--- config.mk ---
export PLATFORM = asap7
export DESIGN_NAME = seq_div_32_flat
export DESIGN_NICKNAME = d
export VERILOG_FILES = /design/src/rtl/seq_div_32_if.sv /design/src/rtl/seq_div_32.sv /design/src/flat_wrapper.sv
export SDC_FILE = /design/constraint.sdc
export NUM_CORES = 1
export LEC_CHECK = 0
export BUFFER_PORTS_ARGS = -buffer_cell BUFx2_ASAP7_75t_R
export CORE_MARGIN = 1.2
export CORE_UTILIZATION = 40
export CORNER = BC
export DETAILED_ROUTE_END_ITERATION = 10
export PLACE_DENSITY = 0.61
export RECOVER_POWER = 100
export SKIP_LAST_GASP = 1
export SLEW_MARGIN = 20
export SYNTH_ARGS = -nofsm -noshare
export SYNTH_HDL_FRONTEND = slang
export SYNTH_SLANG_ARGS = --single-unit
export TNS_END_PERCENT = 20
--- constraint.sdc ---
# times in ps, capacitances in fF
create_clock -name clock -period 430 [get_ports clock]
set_clock_uncertainty 5 [all_clocks]
set_input_delay 21.5 -clock clock [delete_from_list [all_inputs] [get_ports clock]]
set_output_delay 21.5 -clock clock [all_outputs]
set_load 5 [all_outputs]
--- src/rtl/seq_div_32_if.sv ---
// seq_div_32 handshake bundle: start/operands in, status/results out.
// Control unit is master, divider is slave.
interface seq_div_32_if #(
    parameter int WIDTH = 32
);
    logic             start;
    logic [WIDTH-1:0] dividend;
    logic [WIDTH-1:0] divisor;
    logic             busy;
    logic             done;
    logic             div_by_zero;
    logic [WIDTH-1:0] quotient;
    logic [WIDTH-1:0] remainder;

    modport master (
        output start, dividend, divisor,
        input  busy, done, div_by_zero, quotient, remainder
    );

    modport slave (
        input  start, dividend, divisor,
        output busy, done, div_by_zero, quotient, remainder
    );
endinterface

--- src/rtl/seq_div_32.sv ---
// seq_div_32: multi-cycle restoring divider, quotient -> ZLow, remainder -> ZHigh.
// Define SEQ_DIV_SIGNED_EN for two's-complement signed division (default unsigned).
module seq_div_32 #(
    parameter int WIDTH = 32
) (
    input  logic         clock,
    input  logic         clear,
    seq_div_32_if.slave  bus
);
    localparam int CW = $clog2(WIDTH + 1);

    typedef enum logic [1:0] {IDLE, CALC, FIX, DONE} state_t;

    state_t           state;
    state_t           state_nx;
    logic [CW-1:0]    count;
    logic [WIDTH-1:0] acc;
    logic [WIDTH-1:0] quo;
    logic [WIDTH-1:0] dsr;
    logic             zero_div;
    logic             busy_d;
    logic             done_d;
    logic             busy_q;
    logic             done_q;
    logic             dbz_q;
    logic [WIDTH-1:0] quot_q;
    logic [WIDTH-1:0] rem_q;
    logic [WIDTH-1:0] a_mag;
    logic [WIDTH-1:0] b_mag;
    logic [WIDTH:0]   shifted;
    logic [WIDTH+1:0] diff;
    logic [WIDTH-1:0] q_fix;
    logic [WIDTH-1:0] r_fix;

`ifdef SEQ_DIV_SIGNED_EN
    logic sign_a;
    logic sign_b;
    logic [WIDTH-1:0] r_src;

    always_comb begin
        a_mag = bus.dividend[WIDTH-1] ? WIDTH'(0) - bus.dividend : bus.dividend;
        b_mag = bus.divisor[WIDTH-1]  ? WIDTH'(0) - bus.divisor  : bus.divisor;
        // remainder follows the dividend's sign: truncation toward zero
        r_src = zero_div ? quo : acc;
        r_fix = sign_a ? WIDTH'(0) - r_src : r_src;
        q_fix = (sign_a ^ sign_b) ? WIDTH'(0) - quo : quo;
    end

    always_ff @(posedge clock) begin
        if (clear) begin
            sign_a <= 1'b0;
            sign_b <= 1'b0;
        end else if (state == IDLE && bus.start) begin
            sign_a <= bus.dividend[WIDTH-1];
            sign_b <= bus.divisor[WIDTH-1];
        end
    end
`else
    always_comb begin
        a_mag = bus.dividend;
        b_mag = bus.divisor;
        r_fix = zero_div ? quo : acc;
        q_fix = quo;
    end
`endif

    // one restoring step: WIDTH+1-bit trial subtract, top bit is the borrow
    always_comb begin
        shifted = {acc, quo[WIDTH-1]};
        diff    = {1'b0, shifted} - {2'b00, dsr};
    end

    always_ff @(posedge clock) begin
        if (clear) state <= IDLE;
        else       state <= state_nx;
    end

    always_comb begin
        state_nx = state;
        case (state)
            IDLE: if (bus.start)
                      state_nx = (bus.divisor == '0) ? FIX : CALC;
            CALC: if (count == CW'(1)) state_nx = FIX;
            FIX:  state_nx = DONE;
            DONE: state_nx = IDLE;
            default: state_nx = IDLE;
        endcase
    end

    always_comb begin
        busy_d = (state == CALC) || (state == FIX);
        done_d = (state == DONE);
    end

    always_ff @(posedge clock) begin
        if (clear) begin
            busy_q   <= 1'b0;
            done_q   <= 1'b0;
            dbz_q    <= 1'b0;
            quot_q   <= '0;
            rem_q    <= '0;
            count    <= '0;
            acc      <= '0;
            quo      <= '0;
            dsr      <= '0;
            zero_div <= 1'b0;
        end else begin
            busy_q <= busy_d;
            done_q <= done_d;
            case (state)
                IDLE: if (bus.start) begin
                    quo      <= a_mag;
                    dsr      <= b_mag;
                    acc      <= '0;
                    count    <= CW'(WIDTH);
                    zero_div <= (bus.divisor == '0);
                    dbz_q    <= 1'b0;
                end
                CALC: begin
                    count <= count - CW'(1);
                    if (!diff[WIDTH+1]) begin
                        acc <= diff[WIDTH-1:0];
                        quo <= {quo[WIDTH-2:0], 1'b1};
                    end else begin
                        acc <= shifted[WIDTH-1:0];
                        quo <= {quo[WIDTH-2:0], 1'b0};
                    end
                end
                FIX: begin
                    quot_q <= zero_div ? '1 : q_fix;
                    rem_q  <= r_fix;
                    dbz_q  <= zero_div;
                end
                default: ;
            endcase
        end
    end

    assign bus.busy        = busy_q;
    assign bus.done        = done_q;
    assign bus.div_by_zero = dbz_q;
    assign bus.quotient    = quot_q;
    assign bus.remainder   = rem_q;
endmodule

--- src/flat_wrapper.sv ---
// flat-port wrapper written by rule: the top's interface ports become plain ports
module seq_div_32_flat 
#(
    parameter int WIDTH = 32
)
  (clock, clear, bus_start, bus_dividend, bus_divisor, bus_busy, bus_done, bus_div_by_zero, bus_quotient, bus_remainder);
  seq_div_32_if #(.WIDTH(WIDTH)) bus_i ();
  input  logic clock;
  input  logic clear;
  input wire logic [$bits(bus_i.start)-1:0] bus_start;
  input wire logic [$bits(bus_i.dividend)-1:0] bus_dividend;
  input wire logic [$bits(bus_i.divisor)-1:0] bus_divisor;
  output wire logic [$bits(bus_i.busy)-1:0] bus_busy;
  output wire logic [$bits(bus_i.done)-1:0] bus_done;
  output wire logic [$bits(bus_i.div_by_zero)-1:0] bus_div_by_zero;
  output wire logic [$bits(bus_i.quotient)-1:0] bus_quotient;
  output wire logic [$bits(bus_i.remainder)-1:0] bus_remainder;
  assign bus_i.start = bus_start;
  assign bus_i.dividend = bus_dividend;
  assign bus_i.divisor = bus_divisor;
  assign bus_busy = bus_i.busy;
  assign bus_done = bus_i.done;
  assign bus_div_by_zero = bus_i.div_by_zero;
  assign bus_quotient = bus_i.quotient;
  assign bus_remainder = bus_i.remainder;
  seq_div_32 #(.WIDTH(WIDTH)) u_core (.clock(clock), .clear(clear), .bus(bus_i));
endmodule
==> results.py, run 1 <==
metrics = {
    "clock_network": {
        "cts_resized": 0,
        "cts_tree": "done",
        "clock_latency_ps": 66,
        "cts_sinks": 172,
        "cts_buffers": 17,
        "cts-root-buf": "BUFx4",
        "ctsHoldBuffers": 164,
        "htree_levels": 4,
        "clock_tree.buffer_depth": 2,
        "clk_pin_slew_ps": 14,
        "postCtsSetupBuffers": 0,
    },
    "setup_path": {
        "startpoint_type": "flop",
        "cp_cell_sequence": "INVx1 > NAND2x1 > BUFx2 > NAND2x1 > OA211x2 > AOI211x1 > BUFx2",
        "crit_path_end_kind": "flop",
        "critPathTopFamily": "buffers and inverters",
        "reg2reg_depth": 7,
        "path_buf_inv": 3,
        "critPathKind": "flop to flop",
        "cp.required_ps": 481,
        "rr_startpoint": "u_core.state[0]",
        "r2r-end": "u_core.q_fix[22]",
        "worstPathMaxFanout": 45,
        "cp_num_cells": 7,
        "slowest_stage": "BUFx2",
        "worstPathArrival_ps": 423,
        "max_stage_delay_ps": 77,
        "rrSetupSlack_ps": 59,
    },
    "sta": {
        "drv_slew": 0,
        "worst_slew_pin_slew_ps": 310,
        "rsz0062_at_grt": "false",
        "relSlewSlack_pct": 3.01,
        "layout_setup_ws_ps": 58.8,
        "fmax_ghz": 2.69,
        "period_minus_slack_ps": 371,
        "timing.final.crit_share_pct": 86.3,
        "final-setup-viol-count": 0,
        "tns_ps": 0,
        "hold_viol_final": 0,
    },
    "place": {
        "dp_hpwl_um": 2790,
        "dpl_cell_area_um2": 164,
        "place_congestion": 0.585,
        "pre_cts_ws_ps": 102,
        "port_buffers": 133,
    },
    "power": {
        "swShare_pct": 33.3,
        "leakagePower_nw": 116,
        "p_total_mw": 2.04,
        "ir_drop_v": 0.00381,
        "seqPwrFrac_pct": 39.0,
        "power.internal_mw": 1.36,
        "power_frac_comb_pct": 33.4,
        "power.switching_mw": 0.679,
        "p_per_area_nw_per_um2": 11300,
        "p_clk_share_pct": 27.6,
    },
    "run_status": {
        "outcome": "completed",
    },
    "yosys": {
        "syn_area_um2": 155,
        "synth-xor-area-share_pct": 6.68,
        "synth-compound-area-share_pct": 33.1,
        "synthFlopType": "DFFHQNx1",
        "synth_top_cell_by_area": "DFFHQNx1",
        "synth_seq_cells": 172,
        "syn_avg_cell_area_um2": 0.133,
        "synth-simple-area-share_pct": 18.8,
        "synth_comb_area_leader": "compound AO/OA/AOI/OAI gates",
        "ys_top_cells_by_area": "DFFHQNx1, AOI211x1, OA211x2",
        "synth_cell_types": 40,
        "ys_async_sr_fraction_pct": 0,
        "yosys_warnings": 1,
        "yosys.area_share.adder_pct": 1.40,
        "synth_nets": 1239,
        "yosysSeqAreaShare_pct": 32.3,
        "netlist_instances": 1171,
        "yosys.area.top_type_share_pct": 32.3,
    },
    "routing": {
        "wl_m2_um": 1690,
        "viasPerCell": 7.70,
        "drt_first_pass_iters": 4,
        "drc": 0,
        "drtIter0Drc": 284,
        "wire_per_inst_um": 2.47,
        "vias": 12077,
        "postRouteAntennaNets": 0,
        "wl_m3_um": 1780,
        "m4_length_um": 337,
        "routed_wl_um": 3870,
    },
    "floorplan": {
        "pin_count": 134,
        "initial_core_util_pct": 40.7,
        "dieArea_um2": 489,
        "rows": 72,
        "die_y_um": 22.1,
        "die_x_um": 22.1,
        "coreArea_um2": 382,
    },
    "layout": {
        "multi_input_area_um2": 93.1,
        "final_area_um2": 181,
        "final_layout_size_suffix_gt1_share_pct": 47.5,
        "fin_util_pct": 47.4,
        "area_delta_synth_final_pct": 16.4,
        "n_antenna_cell": 0,
        "fillers": 1931,
        "finalNetCount": 1480,
        "seqCellArea_um2": 50.2,
    },
    "flow_run": {
        "cap_violations": 0,
    },
    "global_route": {
        "grt_max_degree": 73,
        "grt_pass1_wl_um": 5950,
        "grt_usage_pct": 9.50,
        "grt_pass1_vias": 11020,
        "grt_overflow_total": 0,
    },
    "worst_hold_path": {
        "hp-start": "bus_divisor[26]",
        "min_path_cells": 4,
        "hold_path_class": "input port to flop",
        "hold_end": "u_core.dsr[26]",
    },
}
-- cells by family after synthesis --
logic type / count (synthesis)
xor gates and xnor gates: 64
and+or+nand+nor: 320
DFF: 172
AOI/OAI and AO/OA: 388
buffers and inverters: 211
adders and majority gates: 16
-- power groups by stage --
stage               logic (mW)  clock network [mW]  registers [mW]
finish                   0.680               0.563           0.794
global route             0.708               0.585           0.799
CTS                      0.677               0.569           0.794
detailed placement       0.634                   0           0.813
global placement         0.634                   0           0.813
floorplan                0.559                   0           0.787
-- metal layers --
metal / global-route usage (%) / part of all wire (%)
M7: 0 / 0
M6: 0 / 0
M5: 1.72 / 1.7
M4: 2.37 / 8.7
M3: 17.7 / 46
M2: 24.5 / 44
-- layout make-up --
type | instances | share of cell area, %
multi-input cells | 788 | 51.4
clock inverters | 9 | 0.620
repair buffers | 307 | 12.4
inverters | 126 | 3.05
flip-flops and latches | 172 | 27.7
clock buffers | 22 | 2.47
well taps | 144 | 2.32
-- stage by stage --
stage / hold slack, ps / cells
detailed placement: 35.0 / 1373
finish: 3.07 / 1568
floorplan: 27.6 / 1171
global placement: 35.2 / 1373
CTS: 0.639 / 1568
global route: 0.419 / 1568
-- synth_stat cells (2+ instances only) --
cell      count
DFFHQNx1    172
INVx1       126
OA211x2     116
AOI211x1    100
BUFx2        78
NAND2x1      75
AND2x2       60
AND3x1       55
OR2x2        54
AO21x1       51
XNOR2x2      49
OR3x1        33
AO32x1       32
OA21x2       22
MAJx2        15
AO221x1      14
OAI21x1      14
AND4x1       10
AO22x1       10
OR4x1        10
NOR2x1        9
XNOR2x1       8
AOI21x1       7
NAND3x1       7
XOR2x2        7
AO31x2        4
BUFx6f        4
OA31x2        4
OAI22x1       4
BUFx4f        3
NOR3x1        3
OA22x2        3
AO211x2       2
AOI221x1      2
AOI22x1       2
OR5x1         2
-- state kept, by name, summed over array words and instances (netlist names), 2 cells and up --
register,cells
u_core.acc,32
u_core.bus.quotient,32
u_core.bus.remainder,32
u_core.count,6
u_core.dsr,32
u_core.q_fix,32
u_core.state,2
-- how the worst max path moves through the flow --
stage / start / endpoint / slack (ps)
6_report: u_core.state[0] / u_core.q_fix[22] / 59
3_5_place_dp: u_core.dsr[13] / u_core.acc[17] / 102
5_1_grt: u_core.state[0] / u_core.q_fix[22] / 47
4_1_cts: u_core.dsr[13] / u_core.acc[15] / 101
3_3_place_gp: u_core.dsr[13] / u_core.acc[17] / 106
2_1_floorplan: u_core.dsr[13] / u_core.acc[23] / 130
-- worst register-to-register path: cells and delay by family (launching register included) --
family,cells,stage delay (ps)
DFF,1,64
and+or+nand+nor,2,110
AOI/OAI and AO/OA,2,44
buffers and inverters,3,139
-- cell usage in the layout, fill, tap and decap left out, types with 8 or more instances in the layout --
cell,synthesis,layout
AO22x1,10,10
AND4x1,10,10
AO21x1,51,51
OAI21x1,14,14
OA21x2,22,22
NAND2x1,75,75
INVx1,126,126
OR2x2,54,54
BUFx2,78,305
MAJx2,15,15
AND2x2,60,61
AND3x1,55,55
XNOR2x2,49,49
OR3x1,33,33
AOI211x1,100,100
BUFx10,0,16
DFFHQNx1,172,172
AO32x1,32,32
XNOR2x1,8,8
OA211x2,116,116
OR4x1,10,10
NOR2x1,9,9
AO221x1,14,14
No activity file was read; power rests on OpenSTA's default activity.
==> run 2: changes to the inputs <==
--- a/config.mk
+++ b/config.mk
@@ -6,7 +6,6 @@
 export NUM_CORES = 1
 export LEC_CHECK = 0
 export BUFFER_PORTS_ARGS = -buffer_cell BUFx2_ASAP7_75t_R
-export CORE_MARGIN = 1.2
 export CORE_UTILIZATION = 40
 export CORNER = BC
 export DETAILED_ROUTE_END_ITERATION = 10
==> run 2 against run 1 <==
The flow now finishes with violations (hold timing). Sequential power hardly changed. Critical path depth fell by 3. Cell count shrank 0.64%. Total power down 0.40%. Via count shrank 0.72%. Global-route usage rose by 0.28 points. Largest power group unchanged. Highest routed layer unchanged.
==> results.py, run 2 (synthesis results as in run 1) <==
metrics = {
    "routing": {
        "postRouteAntennaNets": 0,
        "vias": 11990,
        "drt_first_pass_iters": 6,
        "drtIter0Drc": 343,
        "viasPerCell": 7.70,
        "wire_per_inst_um": 2.48,
        "routed_wl_um": 3860,
        "drc": 0,
    },
    "power": {
        "power.switching_mw": 0.675,
        "power.internal_mw": 1.35,
        "swShare_pct": 33.3,
        "p_clk_share_pct": 27.7,
        "p_per_area_nw_per_um2": 11300,
        "ir_drop_v": 0.00317,
        "seqPwrFrac_pct": 39.1,
        "leakagePower_nw": 116,
        "power_frac_comb_pct": 33.2,
    },
    "layout": {
        "area_delta_synth_final_pct": 15.9,
        "finalNetCount": 1470,
        "fin_util_pct": 47.2,
        "final_layout_size_suffix_gt1_share_pct": 47.2,
        "seqCellArea_um2": 50.2,
        "n_antenna_cell": 0,
        "final_cell_mix": "BUFx2, DFFHQNx1, INVx1, OA211x2, AOI211x1",
        "fillers": 1979,
        "final_common_cell": "BUFx2",
        "multi_input_area_um2": 93.1,
    },
    "sta": {
        "worst_slew_pin_slew_ps": 252,
        "rsz0062_at_grt": "false",
        "drv_slew": 0,
        "hold_viol_final": 1,
        "relSlewSlack_pct": 21.4,
        "timing.final.crit_share_pct": 82.6,
        "final-setup-viol-count": 0,
        "tns_ps": 0,
        "fmax_ghz": 2.82,
        "hold_slack_ps": -1.52,
        "period_minus_slack_ps": 355,
    },
    "place": {
        "place_congestion": 0.581,
        "port_buffers": 133,
        "dp_hpwl_um": 2780,
    },
    "run_status": {
        "violations": "hold timing",
        "outcome": "finished, violations left",
    },
    "setup_path": {
        "cp.required_ps": 481,
        "rr_startpoint": "u_core.state[1]",
        "worstPathMaxFanout": 36,
        "critPathKind": "flop to flop",
        "startpoint": "u_core.state[1]",
        "crit_path_end_kind": "flop",
        "worstPathArrival_ps": 406,
        "cp_cell_sequence": "INVx1 > NAND2x1 > BUFx2 > AOI211x1",
        "path_buf_inv": 2,
        "max_stage_delay_ps": 106,
        "startpoint_type": "flop",
        "critPathTopFamily": "buffers and inverters",
        "slowest_stage": "NAND2x1",
    },
    "global_route": {
        "grt_pass1_wl_um": 5940,
        "grt_usage_pct": 9.78,
        "grt_pass1_vias": 10890,
        "grt_overflow_total": 0,
        "grt_max_degree": 66,
    },
    "clock_network": {
        "clock_tree.buffer_depth": 2,
        "htree_levels": 4,
        "cts-root-buf": "BUFx4",
        "postCtsSetupBuffers": 0,
        "cts_tree": "done",
        "cts_sinks": 172,
        "clock_latency_ps": 66,
        "clk_pin_slew_ps": 16,
        "cts_buffers": 17,
    },
    "worst_hold_path": {
        "hp-start": "clear",
        "hold_path_class": "input port to flop",
    },
    "floorplan": {
        "rows": 72,
        "coreArea_um2": 382,
        "pin_count": 134,
        "initial_core_util_pct": 40.7,
        "dieArea_um2": 471,
        "die_y_um": 21.7,
        "die_x_um": 21.7,
    },
    "flow_run": {
        "cap_violations": 0,
    },
}
==> run 2: cell count changes in the layout (fill, tap and decap cells not counted), moves of 2 or more <==
| cell | delta |
|---|---|
| BUFx12 | -2 |
| BUFx2 | -14 |
| BUFx3 | +2 |
| BUFx6f | +2 |
==> run 2: tightest hold or removal path: cells and delay by family <==
kind            cells  cell delay (ps)
buf+inv             2               37
compound gates      1               12
==> run 2: layout make-up <==
type                       count  area share, %
clock buffer                  21           2.46
clock inverter                10          0.526
inverter                     126           3.06
multi-input combinational    788           51.7
sequential                   172           27.8
tap                          144           2.33
timing repair buffer         297           12.1
==> run 2: timing repair <==
| action | CTS | global route |
|---|---|---|
| endpoints found under the setup margin | 0 | 0 |
| resized for setup | 0 | 0 |
| endpoints found under the hold margin | 71 | 0 |
| hold buffers | 154 | 0 |
==> run 2: worst paths after layout <==
path,to,slack (ps),depth (start not counted)
worst max-delay path,u_core.bus.quotient[26],75,4
worst min-delay path,u_core.count[1],-2,3
worst max register to register,u_core.bus.quotient[26],75,4
worst min register to register,u_core.bus.remainder[2],35,1
==> run 2: stage by stage <==
stage / cell area [um^2] / cells / power [mW] / worst slack [ps] / hold WS, ps
detailed placement: 164 / 1373 / 1.45 / 100 / 35.1
finish: 180 / 1558 / 2.03 / 74.9 / -1.52
floorplan: 155 / 1171 / 1.35 / 130 / 27.6
global route: 180 / 1558 / 2.08 / 59.0 / 0.428
CTS: 180 / 1558 / 2.03 / 101 / 0.531
global placement: 164 / 1373 / 1.45 / 101 / 35.3
==> run 2: power by group through the flow <==
stage / logic (mW) / clock network, mW / registers (mW)
global route: 0.701 / 0.584 / 0.798
global placement: 0.633 / 0 / 0.813
detailed placement: 0.634 / 0 / 0.813
finish: 0.673 / 0.562 / 0.793
floorplan: 0.559 / 0 / 0.787
CTS: 0.672 / 0.567 / 0.793
==> run 2: layer usage <==
layer,up-vias,wire (um),track usage (%)
M1,4653,-,-
M2,6593,1710,25.0
M3,663,1780,18.5
M4,81,301,2.29
M5,0,70,1.90
M6,0,0,0
M7,-,0,0
==> run 3: changes to the inputs <==
--- a/config.mk
+++ b/config.mk
@@ -9,7 +9,7 @@
 export CORE_UTILIZATION = 40
 export CORNER = BC
 export DETAILED_ROUTE_END_ITERATION = 10
-export PLACE_DENSITY = 0.61
+export PLACE_DENSITY = 0.63
 export RECOVER_POWER = 100
 export SKIP_LAST_GASP = 1
 export SLEW_MARGIN = 20
==> constraint.sdc (replaced) <==
# times in ps, capacitances in fF
create_clock -name clock -period 300 [get_ports clock]
set_clock_uncertainty 5 [all_clocks]
set_input_delay 15 -clock clock [delete_from_list [all_inputs] [get_ports clock]]
set_output_delay 15 -clock clock [all_outputs]
set_load 5 [all_outputs]
==> run 3 against run 2 <==
The flow now finishes without violations. Clock power up 60%. Utilization increased by 3.3 points. Non-clock buffer count grew 128. Fmax increased by 21%. First-iteration DRC count grew 13%. Sequential power grew 40%. Design area increased by 6.9%. Wire length is 2.4% higher. Sequential share of layout area fell by 1.8 points. Clock-buffer cell count stayed put. Die area stayed put. Cell count is 8.3% higher. Largest power group unchanged.
==> results.py, run 3 (synthesis results as in run 1) <==
metrics = {
    "layout": {
        "area_delta_synth_final_pct": 24.0,
        "finalNetCount": 1598,
        "final_cell_mix": "BUFx2, DFFHQNx1, INVx1, OA211x2, AOI211x1",
        "final_common_cell": "BUFx2",
        "stdcell_count": 1687,
        "n_antenna_cell": 0,
        "fin_util_pct": 50.4,
        "final_area_um2": 193,
        "fillers": 1988,
        "final_layout_size_suffix_gt1_share_pct": 51.8,
    },
    "worst_hold_path": {
        "hp-start": "bus_divisor[20]",
        "min_path_cells": 5,
        "hold_path_class": "input port to flop",
        "hold_end": "u_core.dsr[20]",
    },
    "clock_network": {
        "clk_pin_slew_ps": 16,
        "cts_tree": "done",
        "cts-root-buf": "BUFx4",
        "cts_buffers": 17,
        "clock_tree.buffer_depth": 2,
        "htree_levels": 4,
        "clock_latency_ps": 65,
        "cts_sinks": 172,
    },
    "power": {
        "p_total_mw": 3.07,
        "leakagePower_nw": 128,
        "ir_drop_v": 0.00577,
        "p_per_area_nw_per_um2": 15900,
    },
    "setup_path": {
        "rr_startpoint": "u_core.q_fix[31]",
        "worstPathArrival_ps": 343,
        "r2r-end": "u_core.acc[28]",
        "reg2reg_depth": 12,
        "rrSetupSlack_ps": 7,
        "worstPathMaxFanout": 3,
        "startpoint_type": "flop",
        "crit_path_end_kind": "flop",
        "cp.required_ps": 350,
        "critPathKind": "flop to flop",
    },
    "floorplan": {
        "dieArea_um2": 471,
        "initial_core_util_pct": 40.7,
        "die_y_um": 21.7,
        "die_x_um": 21.7,
        "pin_count": 134,
        "rows": 72,
        "coreArea_um2": 382,
    },
    "flow_run": {
        "cap_violations": 0,
    },
    "global_route": {
        "grt_pass1_vias": 11557,
        "grt_max_degree": 82,
        "grt_pass1_wl_um": 6160,
        "grt_overflow_total": 0,
        "grt_usage_pct": 10.0,
    },
    "routing": {
        "wl_m2_um": 1710,
        "drtIter0Drc": 387,
        "wire_per_inst_um": 2.34,
        "viasPerCell": 7.46,
        "drc": 0,
        "postRouteAntennaNets": 0,
        "drt_first_pass_iters": 4,
        "wl_m3_um": 1780,
        "vias": 12593,
        "routed_wl_um": 3950,
        "m4_length_um": 402,
    },
    "sta": {
        "hold_viol_final": 0,
        "worst_slew_pin_slew_ps": 228,
        "fmax_ghz": 3.41,
        "timing.final.crit_share_pct": 97.8,
        "final-setup-viol-count": 0,
        "hold_slack_ps": 1.50,
        "layout_setup_ws_ps": 6.73,
        "rsz0062_at_grt": "true",
        "relSlewSlack_pct": 28.7,
        "tns_ps": 0,
        "period_minus_slack_ps": 293,
        "drv_slew": 0,
    },
    "run_status": {
        "outcome": "completed",
    },
    "place": {
        "place_inst": 1445,
        "dp_hpwl_um": 2920,
        "place_congestion": 0.608,
        "dpl_cell_area_um2": 170,
        "pre_cts_ws_ps": -2.30,
        "port_buffers": 133,
    },
}
[run 3: changes by cell type in the layout (fill, tap and decap cells not counted), moves of 2 or more]
cell          before  now
BUFx3              5   69
BUFx2            291  352
CKINVDCx5p33       0    3
INVx3              4    1
BUFx6f             2    4
CKINVDCx6p67       0    2
NAND2x1           75   73
NAND2x2            0    2
[run 3: critical path: stages, from the launching register on]
cell and delay, ps:
DFFHQNx1 43, INVx2 10, OR2x2 19, FAx1 21, INVx1 12, MAJx2 22
AO221x1 27, AND3x1 15, OR3x1 24, AO21x2 24, AO221x1 24, XOR2x2 24
AO21x1 13
[run 3: final cells by class]
cell class | count | area (um^2) | area share (%)
Clock buffer | 21 | 4.91 | 2.55
Clock inverter | 11 | 2.32 | 1.20
Inverter | 126 | 5.53 | 2.87
Multi-Input combinational cell | 788 | 93.3 | 48.4
Sequential cell | 172 | 50.2 | 26.0
Tap cell | 144 | 4.20 | 2.18
Timing Repair Buffer | 425 | 32.3 | 16.8
[run 3: how the worst max path moves through the flow]
stage	start	to	depth (start not counted)
after floorplan	u_core.q_fix[31]	u_core.acc[28]	12
after global placement	u_core.q_fix[31]	u_core.acc[28]	12
after detailed placement	u_core.q_fix[31]	u_core.acc[28]	12
after CTS	u_core.q_fix[31]	u_core.acc[28]	12
after global routing	u_core.q_fix[31]	u_core.acc[28]	12
final	u_core.q_fix[31]	u_core.acc[28]	12
[run 3: routing by layer]
metal,share of wire [%],GRT usage (%)
M6,0,0
M3,45,18.5
M4,10,2.65
M5,1.5,1.52
M7,0,0
M2,43,26.3
[run 3: repair_timing]
action                                  CTS  global route
hold buffers                            199            10
setup buffers                             0             1
pin swaps                                 0             1
endpoints found under the setup margin    1             5
gates resized for setup                   1             1
hold endpoints to repair                107            15
[run 3: report_power, final]
part           internal [mW]  switching, mW  total (mW)  leakage, nW
registers               1.02         0.0929        1.11         28.0
clock network          0.503          0.396       0.900         5.86
logic                  0.527          0.527        1.05         94.7
